File: src/rtl/bus_fabric.sv
// bus_fabric
// Registered system-bus interconnect between the CPU data port and NSLAVE
// memory-mapped slaves. A master request is decoded against per-slave
// inclusive address windows. A request/acknowledge handshake then runs with
// the selected slave, and a one-cycle response carries the read data and an
// error flag back to the master.
//
// Optional feature macro: BUS_FABRIC_TIMEOUT_EN
//   defined   : a wait counter ends an unacknowledged access after TIMEOUT
//               cycles with an error response.
//   undefined : the access waits indefinitely for the selected slave's ack,
//               and TIMEOUT is only range-checked.
//
// Ports
//   clock   in   rising-edge system clock
//   nreset  in   asynchronous active-low reset
//   mreq    in   master request, sampled only in IDLE
//   mwrite  in   1 = write, 0 = read
//   maddr   in   master address (AW)
//   mwdata  in   master write data (DW)
//   mready  out  one-cycle response strobe
//   mrdata  out  read data, valid while mready = 1 (DW)
//   merr    out  error flag, valid while mready = 1
//   sreq    out  one-hot slave request (NSLAVE)
//   swrite  out  shared write qualifier
//   saddr   out  shared full address (AW)
//   swdata  out  shared write data (DW)
//   sack    in   slave acknowledges (NSLAVE)
//   srdata  in   packed slave read data, slice i belongs to slave i

module bus_fabric #(
    parameter int                   NSLAVE  = 3,
    parameter int                   AW      = 32,
    parameter int                   DW      = 32,
    parameter logic [NSLAVE*AW-1:0] BASE    = {32'd411700, 32'd206800, 32'd0},
    parameter logic [NSLAVE*AW-1:0] LIMIT   = {32'd411700, 32'd411699, 32'd206799},
    parameter int                   TIMEOUT = 15
) (
    input  logic                 clock,
    input  logic                 nreset,
    input  logic                 mreq,
    input  logic                 mwrite,
    input  logic [AW-1:0]        maddr,
    input  logic [DW-1:0]        mwdata,
    output logic                 mready,
    output logic [DW-1:0]        mrdata,
    output logic                 merr,
    output logic [NSLAVE-1:0]    sreq,
    output logic                 swrite,
    output logic [AW-1:0]        saddr,
    output logic [DW-1:0]        swdata,
    input  logic [NSLAVE-1:0]    sack,
    input  logic [NSLAVE*DW-1:0] srdata
);

    localparam int SW = (NSLAVE > 1) ? $clog2(NSLAVE) : 1;

    if (NSLAVE < 1 || NSLAVE > 16 || TIMEOUT < 2 || TIMEOUT > 255) begin : g_param_check
        $error("bus_fabric: NSLAVE or TIMEOUT out of range");
    end

    typedef enum logic [1:0] {
        IDLE   = 2'd0,
        ACCESS = 2'd1,
        RESP   = 2'd2
    } state_t;

    state_t          state_q, state_d;
    logic [SW-1:0]   sel_q, sel_d;
    logic [AW-1:0]   addr_q, addr_d;
    logic [DW-1:0]   wdata_q, wdata_d;
    logic            write_q, write_d;
    logic            err_q, err_d;
    logic [DW-1:0]   rdata_q, rdata_d;

`ifdef BUS_FABRIC_TIMEOUT_EN
    localparam logic [7:0] WAIT_LAST = 8'(TIMEOUT - 1);
    logic [7:0]      cnt_q, cnt_d;
`endif

    logic            hit;
    logic [SW-1:0]   hit_idx;
    logic            ack_sel;
    logic [DW-1:0]   rdata_sel;

    // Address decode. Scanning from the highest index down lets the lowest
    // matching index overwrite the result, so overlapping windows resolve
    // to the lowest slave.
    always_comb begin
        hit     = 1'b0;
        hit_idx = '0;
        for (int i = NSLAVE - 1; i >= 0; i--) begin
            if (maddr >= BASE[i*AW +: AW] && maddr <= LIMIT[i*AW +: AW]) begin
                hit     = 1'b1;
                hit_idx = SW'(i);
            end
        end
    end

    // Only the selected slave's ack and data slice matter; other acks are
    // ignored.
    assign ack_sel   = sack[sel_q];
    assign rdata_sel = srdata[int'(sel_q)*DW +: DW];

    always_comb begin
        state_d = state_q;
        sel_d   = sel_q;
        addr_d  = addr_q;
        wdata_d = wdata_q;
        write_d = write_q;
        err_d   = err_q;
        rdata_d = rdata_q;
`ifdef BUS_FABRIC_TIMEOUT_EN
        cnt_d   = cnt_q;
`endif
        case (state_q)
            IDLE: begin
                if (mreq) begin
                    addr_d  = maddr;
                    wdata_d = mwdata;
                    write_d = mwrite;
`ifdef BUS_FABRIC_TIMEOUT_EN
                    cnt_d   = '0;
`endif
                    if (hit) begin
                        sel_d   = hit_idx;
                        err_d   = 1'b0;
                        state_d = ACCESS;
                    end else begin
                        err_d   = 1'b1;
                        rdata_d = '0;
                        state_d = RESP;
                    end
                end
            end
            ACCESS: begin
                // An ack in the final counted cycle takes priority over the
                // timeout.
                if (ack_sel) begin
                    rdata_d = write_q ? '0 : rdata_sel;
                    err_d   = 1'b0;
                    state_d = RESP;
                end
`ifdef BUS_FABRIC_TIMEOUT_EN
                else if (cnt_q == WAIT_LAST) begin
                    rdata_d = '0;
                    err_d   = 1'b1;
                    state_d = RESP;
                end else begin
                    cnt_d = cnt_q + 8'd1;
                end
`endif
            end
            RESP:    state_d = IDLE;
            default: state_d = IDLE;
        endcase
    end

    always_ff @(posedge clock or negedge nreset) begin
        if (!nreset) begin
            state_q <= IDLE;
            sel_q   <= '0;
            addr_q  <= '0;
            wdata_q <= '0;
            write_q <= 1'b0;
            err_q   <= 1'b0;
            rdata_q <= '0;
`ifdef BUS_FABRIC_TIMEOUT_EN
            cnt_q   <= '0;
`endif
        end else begin
            state_q <= state_d;
            sel_q   <= sel_d;
            addr_q  <= addr_d;
            wdata_q <= wdata_d;
            write_q <= write_d;
            err_q   <= err_d;
            rdata_q <= rdata_d;
`ifdef BUS_FABRIC_TIMEOUT_EN
            cnt_q   <= cnt_d;
`endif
        end
    end

    // Outputs come only from state and registers, so no master input
    // reaches an output combinationally. The shared slave bus is forced to
    // zero outside ACCESS.
    always_comb begin
        sreq = '0;
        if (state_q == ACCESS) begin
            sreq[sel_q] = 1'b1;
        end
    end

    assign swrite = (state_q == ACCESS) & write_q;
    assign saddr  = (state_q == ACCESS) ? addr_q : '0;
    assign swdata = (state_q == ACCESS) ? wdata_q : '0;
    assign mready = (state_q == RESP);
    assign merr   = (state_q == RESP) & err_q;
    assign mrdata = (state_q == RESP) ? rdata_q : '0;

endmodule

File: config.mk
export PLATFORM = asap7
export DESIGN_NAME = bus_fabric
export DESIGN_NICKNAME = d
export VERILOG_FILES = /design/src/rtl/bus_fabric.sv
export SDC_FILE = /design/constraint.sdc
export NUM_CORES = 1
export LEC_CHECK = 0
export BUFFER_PORTS_ARGS = -buffer_cell BUFx2_ASAP7_75t_R
export CAP_MARGIN = 20
export CORE_ASPECT_RATIO = 1.75
export CORE_MARGIN = 1.2
export CORE_UTILIZATION = 30
export CORNER = WC
export CTS_CLUSTER_SIZE = 40
export DETAILED_ROUTE_END_ITERATION = 12
export GPL_TIMING_DRIVEN = 0
export PLACE_DENSITY = 0.5
export SYNTH_ARGS = -nofsm -noshare
export SYNTH_HDL_FRONTEND = slang
export SYNTH_SLANG_ARGS = --single-unit
File: constraint.sdc
# times in ps, capacitances in fF
create_clock -name clock -period 538 [get_ports clock]
set_input_delay 80.7 -clock clock [delete_from_list [all_inputs] [get_ports clock]]
set_output_delay 80.7 -clock clock [all_outputs]
set_load 0.5 [all_outputs]
==> flow_summary.toml, run 1 <==
[floorplan]
die_h_um = 25.0
die-area_um2 = 382
coreArea_um2 = 288
ios = 269
num_rows = 83
die_x_um = 15.3
start_util = 0.303

[clock_network]
cts_made_buffers = 9
cts_tree = "done"
clk_pin_slew_worst_paths_ps = 32
cts_htree_levels = 3
clockBufferDepth = 2
clock_sinks = 102
clk_latency_ps = 82
cts_root_buffer = "BUFx8"

[timing]
fin_skew_ps = 4.82
post-route-period-util = 0.951
maxSlewViolCount = 0
tightestPinTransition_ps = 131
fin_setup_tns_ps = 0
setup_ws_ps = 26.5
setup-violations-final = 0
slew_headroom = 0.591
clock.fmax_mhz = 1960
rsz0062_at_grt = "true"
period_minus_slack_ps = 511
final_hold_viol_count = 0

[pwr]
ir_drop_mv = 1.50
cellPowerDensity_nw_per_um2 = 3050
cellLeakagePower_nw = 1320

[global_route]
grt_use_m2 = 0.163
globalRoute.busiestLayer = "M3"
grt_util_all_layers = 0.0871
grt.m4_usage = 0.0546
grt_pass1_vias = 7197
grt-ovfl-total = 0
gr-usage-m3 = 0.175
grt_pass1_wl_um = 4080
grt_max_degree = 38

[placement]
place_ws_ps = -3.44
dp_hpwl_um = 2260
port-buffer-count = 268
gp_congestion = 0.550

[yosys]
synthDistinctLibCells = 29
syn_area_um2 = 87.4
synth-seq-cells = 102
seq_area_frac_synth = 0.443
yosysWarnings = 1
synth.avg_cell_area_um2 = 0.142
syn_inst = 616

[worst_setup_path]
arrival_ps = 431
path_max_fanout = 10
path_class = "register to output pin"
start_kind = "register"
cp_data_required_time_ps = 457
end_kind = "output pin"

[finish]
drive_gt1_frac = 0.396
final_nets = 1170
areaGrowthSynthToFinish_pct = 37.7
mostFrequentLayoutCell = "BUFx2"
diodes = 0
final_cell_mix = "BUFx2, NOR2x1, DFFASRHQNx1, TIEHIx1, AO21x1"

[detailed_routing]
drt-total-wl_um = 2720
vias = 7213
dr.first_iter.drc_count = 100
vias_per_cell = 6.14
drcViolationCount = 0
drt-pass1-iter-count = 4
antenna_left = 0
wl_per_cell_um = 2.32

[flow_run]
cap_violations = 0

[run_status]
status = "completed"

[worst_hold_path]
hp-class = "primary input to register"
==> Yosys cell counts <==
cell type	count	area share
AO32x1	1	0.0013
AO221x1	1	0.0017
AND4x2	3	0.0040
OAI21x1	36	0.048
OR2x4	2	0.0027
OR5x1	33	0.044
OR2x2	1	0.0010
OA21x2	1	0.0012
AOI22x1	32	0.053
OR3x1	5	0.0050
OA31x2	1	0.0025
NOR2x1	163	0.16
TIEHIx1	1	0.00050
OR4x1	3	0.0035
AOI21x1	1	0.0013
OAI22x1	2	0.0033
OA211x2	3	0.0040
AO21x1	100	0.10
INVx1	12	0.0060
NAND3x1	1	0.0018
BUFx6f	3	0.0050
AND3x1	9	0.0090
AO22x1	1	0.0015
NAND2x1	6	0.0060
DFFASRHQNx1	102	0.44
BUFx2	51	0.043
BUFx8	1	0.0020
AND2x2	39	0.039
NOR3x1	2	0.0037
==> per-stage QoR <==
step / power, mW / util / cells / hold slack, ps / area (um2)
final: 0.367 / 0.418 / 1174 / 24.1 / 120
after global routing: 0.382 / 0.418 / 1174 / 16.8 / 120
after CTS: 0.371 / 0.416 / 1169 / 2.58 / 120
after detailed placement: 0.248 / 0.406 / 1153 / 85.1 / 117
after global placement: 0.247 / 0.403 / 1151 / 84.4 / 116
after floorplan: 0.217 / - / 717 / 52.5 / 91.8
==> cell type report <==
type / count / area, um2
Fill cell: 1668 / 168
Multi-Input combinational cell: 446 / 43.9
Sequential cell: 102 / 38.7
Timing Repair Buffer: 275 / 20.6
Tap cell: 166 / 4.84
Buffer: 55 / 4.64
Tie cell: 102 / 4.46
Clock buffer: 11 / 1.82
Clock inverter: 5 / 0.904
Inverter: 12 / 0.554
==> power breakdown <==
| group | switching, mW | total (mW) | internal, mW |
|---|---|---|---|
| combinational | 0.0420 | 0.0854 | 0.0423 |
| clock | 0.0656 | 0.121 | 0.0554 |
| sequential | 0.0143 | 0.160 | 0.146 |
==> layer usage <==
layer / routed length, um / vias up
M7: 0 / -
M6: 0 / 0
M5: 157 / 0
M4: 372 / 120
M3: 1310 / 441
M2: 879 / 3847
M1: - / 2805
==> what timing repair did <==
item,CTS,global route
resized for setup,15,4
setup buffers,0,4
endpoints found under the hold margin,0,4
setup endpoints to repair,83,28
hold buffers,0,1
==> flip-flops by register name, summed over array words and instances, names as in the netlist <==
signal   cells
addr_q      32
sel_q        2
wdata_q     32
state_q      2
write_q      1
rdata_q     32
err_q        1
==> path summary, 6_finish.rpt <==
path	startpoint	endpoint	slack (ps)	depth (start not counted)
max in group asynchronous	nreset	rdata_q[3]	357	4
hold / removal	mwdata[15]	wdata_q[15]	24	2
setup / recovery	state_q[0]	swdata[16]	27	6
hold reg to reg	rdata_q[0]	rdata_q[0]	84	1
min in group asynchronous	nreset	wdata_q[25]	25	2
setup reg to reg	sel_q[1]	rdata_q[26]	27	9
==> worst max-delay path, cell delays in order (launching register included) <==
cell	delay [ps]
DFFASRHQNx1	92
INVx1	37
NAND2x1	35
BUFx3	60
BUFx3	63
NOR2x1	25
BUFx2	33
==> logic make-up (layout without fill, tap and decap cells) <==
group                  Yosys count  count (layout)  share of synthesized area
and+or+nand+nor                267             267                      0.283
DFF                            102             102                      0.443
other                            1             102                   0.000501
buffers and inverters           67             358                     0.0556
AOI/OAI and AO/OA              179             179                      0.218
Power figures use the tool's default switching activity.
==> run 2, diff against run 1 <==
--- a/config.mk
+++ b/config.mk
@@ -5,6 +5,7 @@
 export SDC_FILE = /design/constraint.sdc
 export NUM_CORES = 1
 export LEC_CHECK = 0
+export ABC_AREA = 1
 export BUFFER_PORTS_ARGS = -buffer_cell BUFx2_ASAP7_75t_R
 export CAP_MARGIN = 20
 export CORE_ASPECT_RATIO = 1.75
==> flow_summary.toml, run 2 <==
[floorplan]
num_rows = 87
coreArea_um2 = 317
ios = 269
die_h_um = 26.1
die-area_um2 = 418
die_x_um = 16.0
start_util = 0.305

[yosys]
synth_area_leaders = "DFFASRHQNx1, NOR2x1, NAND2x2"
yosysWarnings = 1
synth-seq-cells = 102
syn_area_um2 = 96.7
synthDistinctLibCells = 24
yosys_most_used_dff = "DFFASRHQNx1"
yosysTopAreaCell = "DFFASRHQNx1"
syn_inst = 724
synth_top_area_share = 0.400
synthTopCellsByCount = "NOR2x1, DFFASRHQNx1, AO21x1"
synth.avg_cell_area_um2 = 0.134
synthArstFlopShare = 1.00
seq_area_frac_synth = 0.400
synth_most_common_cell = "NOR2x1"

[detailed_routing]
dr.first_iter.drc_count = 136
antenna_left = 0
drt-pass1-iter-count = 3
vias = 7809
drcViolationCount = 0
drt-total-wl_um = 3020
wl_per_cell_um = 2.35
vias_per_cell = 6.06

[global_route]
grt_pass1_vias = 7709
grt-ovfl-total = 0
grt_max_degree = 40
grt_util_all_layers = 0.0875
grt_pass1_wl_um = 4480

[worst_setup_path]
slowest_delay_ps = 83
cp_data_required_time_ps = 457
critPathBufInv = 5
path_max_fanout = 10
end_kind = "output pin"
start_kind = "register"
cp_top_family = "buffers and inverters"
crit_slowest_cell = "DFFASRHQNx1"
crit_chain = "BUFx3 -> NOR2x2 -> INVx1 -> BUFx5 -> BUFx4f -> NOR2x1 -> BUFx2"
path_class = "register to output pin"
reg2reg_slack_ps = 48
arrival_ps = 438

[clock_network]
cts_htree_levels = 3
clockBufferDepth = 2
cts_tree = "done"
clock_sinks = 102
clk_latency_ps = 84
cts_hold_buf = 0
clk_pin_slew_worst_paths_ps = 31
cts_made_buffers = 9
cts_root_buffer = "BUFx8"

[finish]
drive_gt1_frac = 0.389
diodes = 0
reg_top3 = "addr_q x32, rdata_q x32, wdata_q x32"
final_cell_mix = "BUFx2, NOR2x1, DFFASRHQNx1, TIEHIx1, AO21x1"
mostFrequentLayoutCell = "BUFx2"
final_nets = 1276
areaGrowthSynthToFinish_pct = 34.4
n_fill_cell = 1818

[placement]
dp_hpwl_um = 2430
gp_congestion = 0.558
port-buffer-count = 268

[timing]
final_hold_viol_count = 0
tightestPinTransition_ps = 165
maxSlewViolCount = 0
rsz0062_at_grt = "true"
fin_skew_ps = 6.56
clock.fmax_mhz = 1930
period_minus_slack_ps = 519
setup-violations-final = 0
post-route-period-util = 0.964
hold_ws_ps = 6.19
slew_headroom = 0.484

[pwr]
cellLeakagePower_nw = 1430
ir_drop_mv = 1.36
p_total_mw = 0.370
cellPowerDensity_nw_per_um2 = 2850

[flow_run]
cap_violations = 0

[worst_hold_path]
hp-class = "primary input to asynchronous set/reset pin"

[run_status]
status = "completed"
[run 2: where the power goes]
group | internal [mW] | switching, mW | leakage [nW] | total, mW
Clock | 0.0523 | 0.0724 | 43.2 | 0.125
Sequential | 0.146 | 0.0145 | 221 | 0.160
Combinational | 0.0397 | 0.0439 | 1170 | 0.0848
Total | 0.238 | 0.131 | 1430 | 0.370
[run 2: per-stage QoR]
stage / setup WS, ps / utilization / cells / setup TNS, ps / cell area, um2
finish: 19.2 / 0.410 / 1288 / 0 / 130
global route: -5.68 / 0.410 / 1288 / -115 / 130
CTS: 13.2 / 0.410 / 1288 / 0 / 130
detailed placement: -25.0 / 0.399 / 1269 / -1660 / 126
global placement: -24.4 / 0.396 / 1267 / -1506 / 126
floorplan: 56.9 / - / 825 / 0 / 101
[run 2: worst reg2reg max path, stage delays in order (launching register included)]
cell	delay, ps
DFFASRHQNx1	107
INVx1	24
NOR2x1	53
AOI22x1	34
AO21x1	49
AOI21x1	86
BUFx12f	65
NAND2x2	28
NAND2x2	18
[run 2: worst paths after layout]
check,cells after the start,startpoint,end
max reg2reg,8,sel_q[0],rdata_q[21]
max,7,state_q[0],swdata[28]
max in group asynchronous,2,nreset,rdata_q[26]
min in group clock,2,mwdata[19],wdata_q[19]
min,1,nreset,addr_q[13]
min reg2reg,3,rdata_q[0],rdata_q[0]
[run 2: kinds of logic (layout without fill, tap and decap cells)]
logic type	Yosys count	in the layout	synth area share
simple gates	357	357	0.368
flops	102	102	0.400
compound gates	152	152	0.158
buf+inv	112	401	0.0736
other cells	1	102	0.000452
[run 2: layer usage]
metal | part of all wire | routed length [um] | track usage | up-vias
M1 | - | - | - | 2991
M2 | 0.36 | 1070 | 0.175 | 4231
M3 | 0.48 | 1460 | 0.178 | 456
M4 | 0.11 | 326 | 0.0422 | 123
M5 | 0.055 | 165 | 0.0328 | 6
M6 | 0 | 0 | 0 | 2
M7 | 0 | 0 | 0 | -
[run 2: repair_timing]
item / 4_1_cts / 5_1_grt
pin swaps: 0 / 0
cloned: 0 / 0
resized for setup: 16 / 1
setup buffers: 3 / 0
endpoints found under the setup margin: 94 / 52
[run 2: area by class of cell]
class,instances,area (um2),share of cell area
Clock inverter,7,1.37,0.0105
Tap cell,174,5.07,0.0391
Clock buffer,9,1.57,0.0121
Buffer,50,4.56,0.0351
Tie cell,102,4.46,0.0343
Timing Repair Buffer,273,20.4,0.157
Inverter,62,2.90,0.0223
Multi-Input combinational cell,509,50.9,0.392
Sequential cell,102,38.7,0.298
==> run 3, diff against run 2 <==
--- a/config.mk
+++ b/config.mk
@@ -15,7 +15,8 @@
 export CTS_CLUSTER_SIZE = 40
 export DETAILED_ROUTE_END_ITERATION = 12
 export GPL_TIMING_DRIVEN = 0
-export PLACE_DENSITY = 0.5
+export PLACE_DENSITY_LB_ADDON = 0.1
+export SETUP_SLACK_MARGIN = 20.0
 export SYNTH_ARGS = -nofsm -noshare
 export SYNTH_HDL_FRONTEND = slang
 export SYNTH_SLANG_ARGS = --single-unit
==> flow_summary.toml, run 3 (same netlist as run 2, synthesis figures left out) <==
[worst_setup_path]
reg2reg_from = "sel_q[0]"
start_kind = "register"
critical_path_depth = 9
arrival_ps = 546
path_max_fanout = 10
crit_top_cell = "INVx1"
critPathBufInv = 3
path_class = "register to register"
crit_chain = "INVx1 -> NOR2x1 -> AOI22x1 -> AO21x1 -> INVx1 -> OAI21x1 -> BUFx2 -> NAND2x1 -> NAND2x2"
ff2ff_path_depth = 9
crit_slowest_cell = "DFFASRHQNx1"
slowest_delay_ps = 114
end_kind = "register"
r2r_end = "rdata_q[14]"
cp_data_required_time_ps = 590
cp_top_family = "buffers and inverters"
reg2reg_slack_ps = 44

[clock_network]
clk_pin_slew_worst_paths_ps = 30
cts_htree_levels = 3
clock_sinks = 102
cts_made_buffers = 9
cts_tree = "done"
clockBufferDepth = 2
clk_latency_ps = 81
cts_root_buffer = "BUFx8"

[placement]
port-buffer-count = 268
dp.cells = 1269
place_ws_ps = -41.9
gp_congestion = 0.539
post_dp_cell_area_um2 = 127
dp_hpwl_um = 2330

[timing]
slew_headroom = 0.493
tightestPinTransition_ps = 162
setup_ws_ps = 44.0
setup-violations-final = 0
fin_skew_ps = 4.79
fin_setup_tns_ps = 0
period_minus_slack_ps = 494
clock.fmax_mhz = 2020
maxSlewViolCount = 0
post-route-period-util = 0.918
rsz0062_at_grt = "false"
final_hold_viol_count = 0

[run_status]
status = "completed"

[finish]
final_nets = 1282
mostFrequentLayoutCell = "BUFx2"
areaGrowthSynthToFinish_pct = 34.8
n_fill_cell = 1742
reg_top3 = "addr_q x32, rdata_q x32, wdata_q x32"
fin_cells = 1294
drive_gt1_frac = 0.393
final_cell_mix = "BUFx2, NOR2x1, DFFASRHQNx1, TIEHIx1, AO21x1"
diodes = 0
fin_area_um2 = 130

[detailed_routing]
drcViolationCount = 0
drt-total-wl_um = 2890
drt-pass1-iter-count = 4
vias_per_cell = 5.95
dr.first_iter.drc_count = 118
wl_m3_um = 1420
antenna_left = 0
vias = 7696
wl_m4_um = 304
wl_per_cell_um = 2.23
m2_length_um = 1010

[floorplan]
die_h_um = 26.1
coreArea_um2 = 317
die_x_um = 16.0
ios = 269
die-area_um2 = 418
num_rows = 87
start_util = 0.305

[global_route]
grt_pass1_wl_um = 4350
grt-ovfl-total = 0
grt_pass1_vias = 7549
grt_util_all_layers = 0.0833
grt_max_degree = 44

[pwr]
cellLeakagePower_nw = 1460
cellPowerDensity_nw_per_um2 = 2830
ir_drop_mv = 1.24

[worst_hold_path]
hp-class = "primary input to asynchronous set/reset pin"

[flow_run]
cap_violations = 0
## run 3: area by class of cell
class                   instances  area, um2  share of cell area
plain buffers                  50       4.78              0.0367
repair buffers                279       21.0               0.161
flip-flops and latches        102       38.7               0.297
tie cells                     102       4.46              0.0342
clock buffers                  11       1.82              0.0140
multi-input cells             509       50.9               0.390
clock inverters                 5      0.729             0.00559
inverters                      62       2.92              0.0224
well taps                     174       5.07              0.0389
## run 3: layer usage
| layer | part of all wire | vias to the layer above | global-route usage |
|---|---|---|---|
| M7 | 0 | - | 0 |
| M6 | 0 | 2 | 0 |
| M5 | 0.056 | 6 | 0.0322 |
| M4 | 0.11 | 124 | 0.0379 |
| M3 | 0.49 | 429 | 0.174 |
| M2 | 0.35 | 4132 | 0.163 |
| M1 | - | 3003 | - |
## run 3: per-stage QoR
stage	hold slack [ps]	utilization	total power [mW]
2_1_floorplan	52.5	-	0.216
3_3_place_gp	102	0.396	0.247
3_5_place_dp	99.8	0.399	0.248
4_1_cts	0.102	0.409	0.373
5_1_grt	17.9	0.411	0.383
6_report	23.0	0.411	0.368
## run 3: worst reg2reg max path: stages (launching register included)
cell and delay [ps]:
DFFASRHQNx1 114, INVx1 27, NOR2x1 43, AOI22x1 41, AO21x1 46, INVx1 23
OAI21x1 30, BUFx2 82, NAND2x1 39, NAND2x2 21
## run 3: worst max-delay path by stage
stage,startpoint,to,slack (ps)
floorplan,state_q[1],rdata_q[10],57
detailed placement,state_q[1],swdata[13],-42
CTS,state_q[0],saddr[19],15
global placement,state_q[1],swdata[13],-38
global route,sel_q[0],rdata_q[12],22
finish,sel_q[0],rdata_q[14],44
## run 3: report_power, final
group	total, mW	internal, mW	switching [mW]
sequential	0.160	0.146	0.0144
clock	0.123	0.0558	0.0672
combinational	0.0850	0.0400	0.0438
## run 3: timing repair
action,in CTS,in global routing
cloned,0,1
setup endpoints to repair,99,62
hold buffers,0,1
hold endpoints to repair,0,3
setup buffers,3,4
resized for setup,19,8
pin swaps,1,0
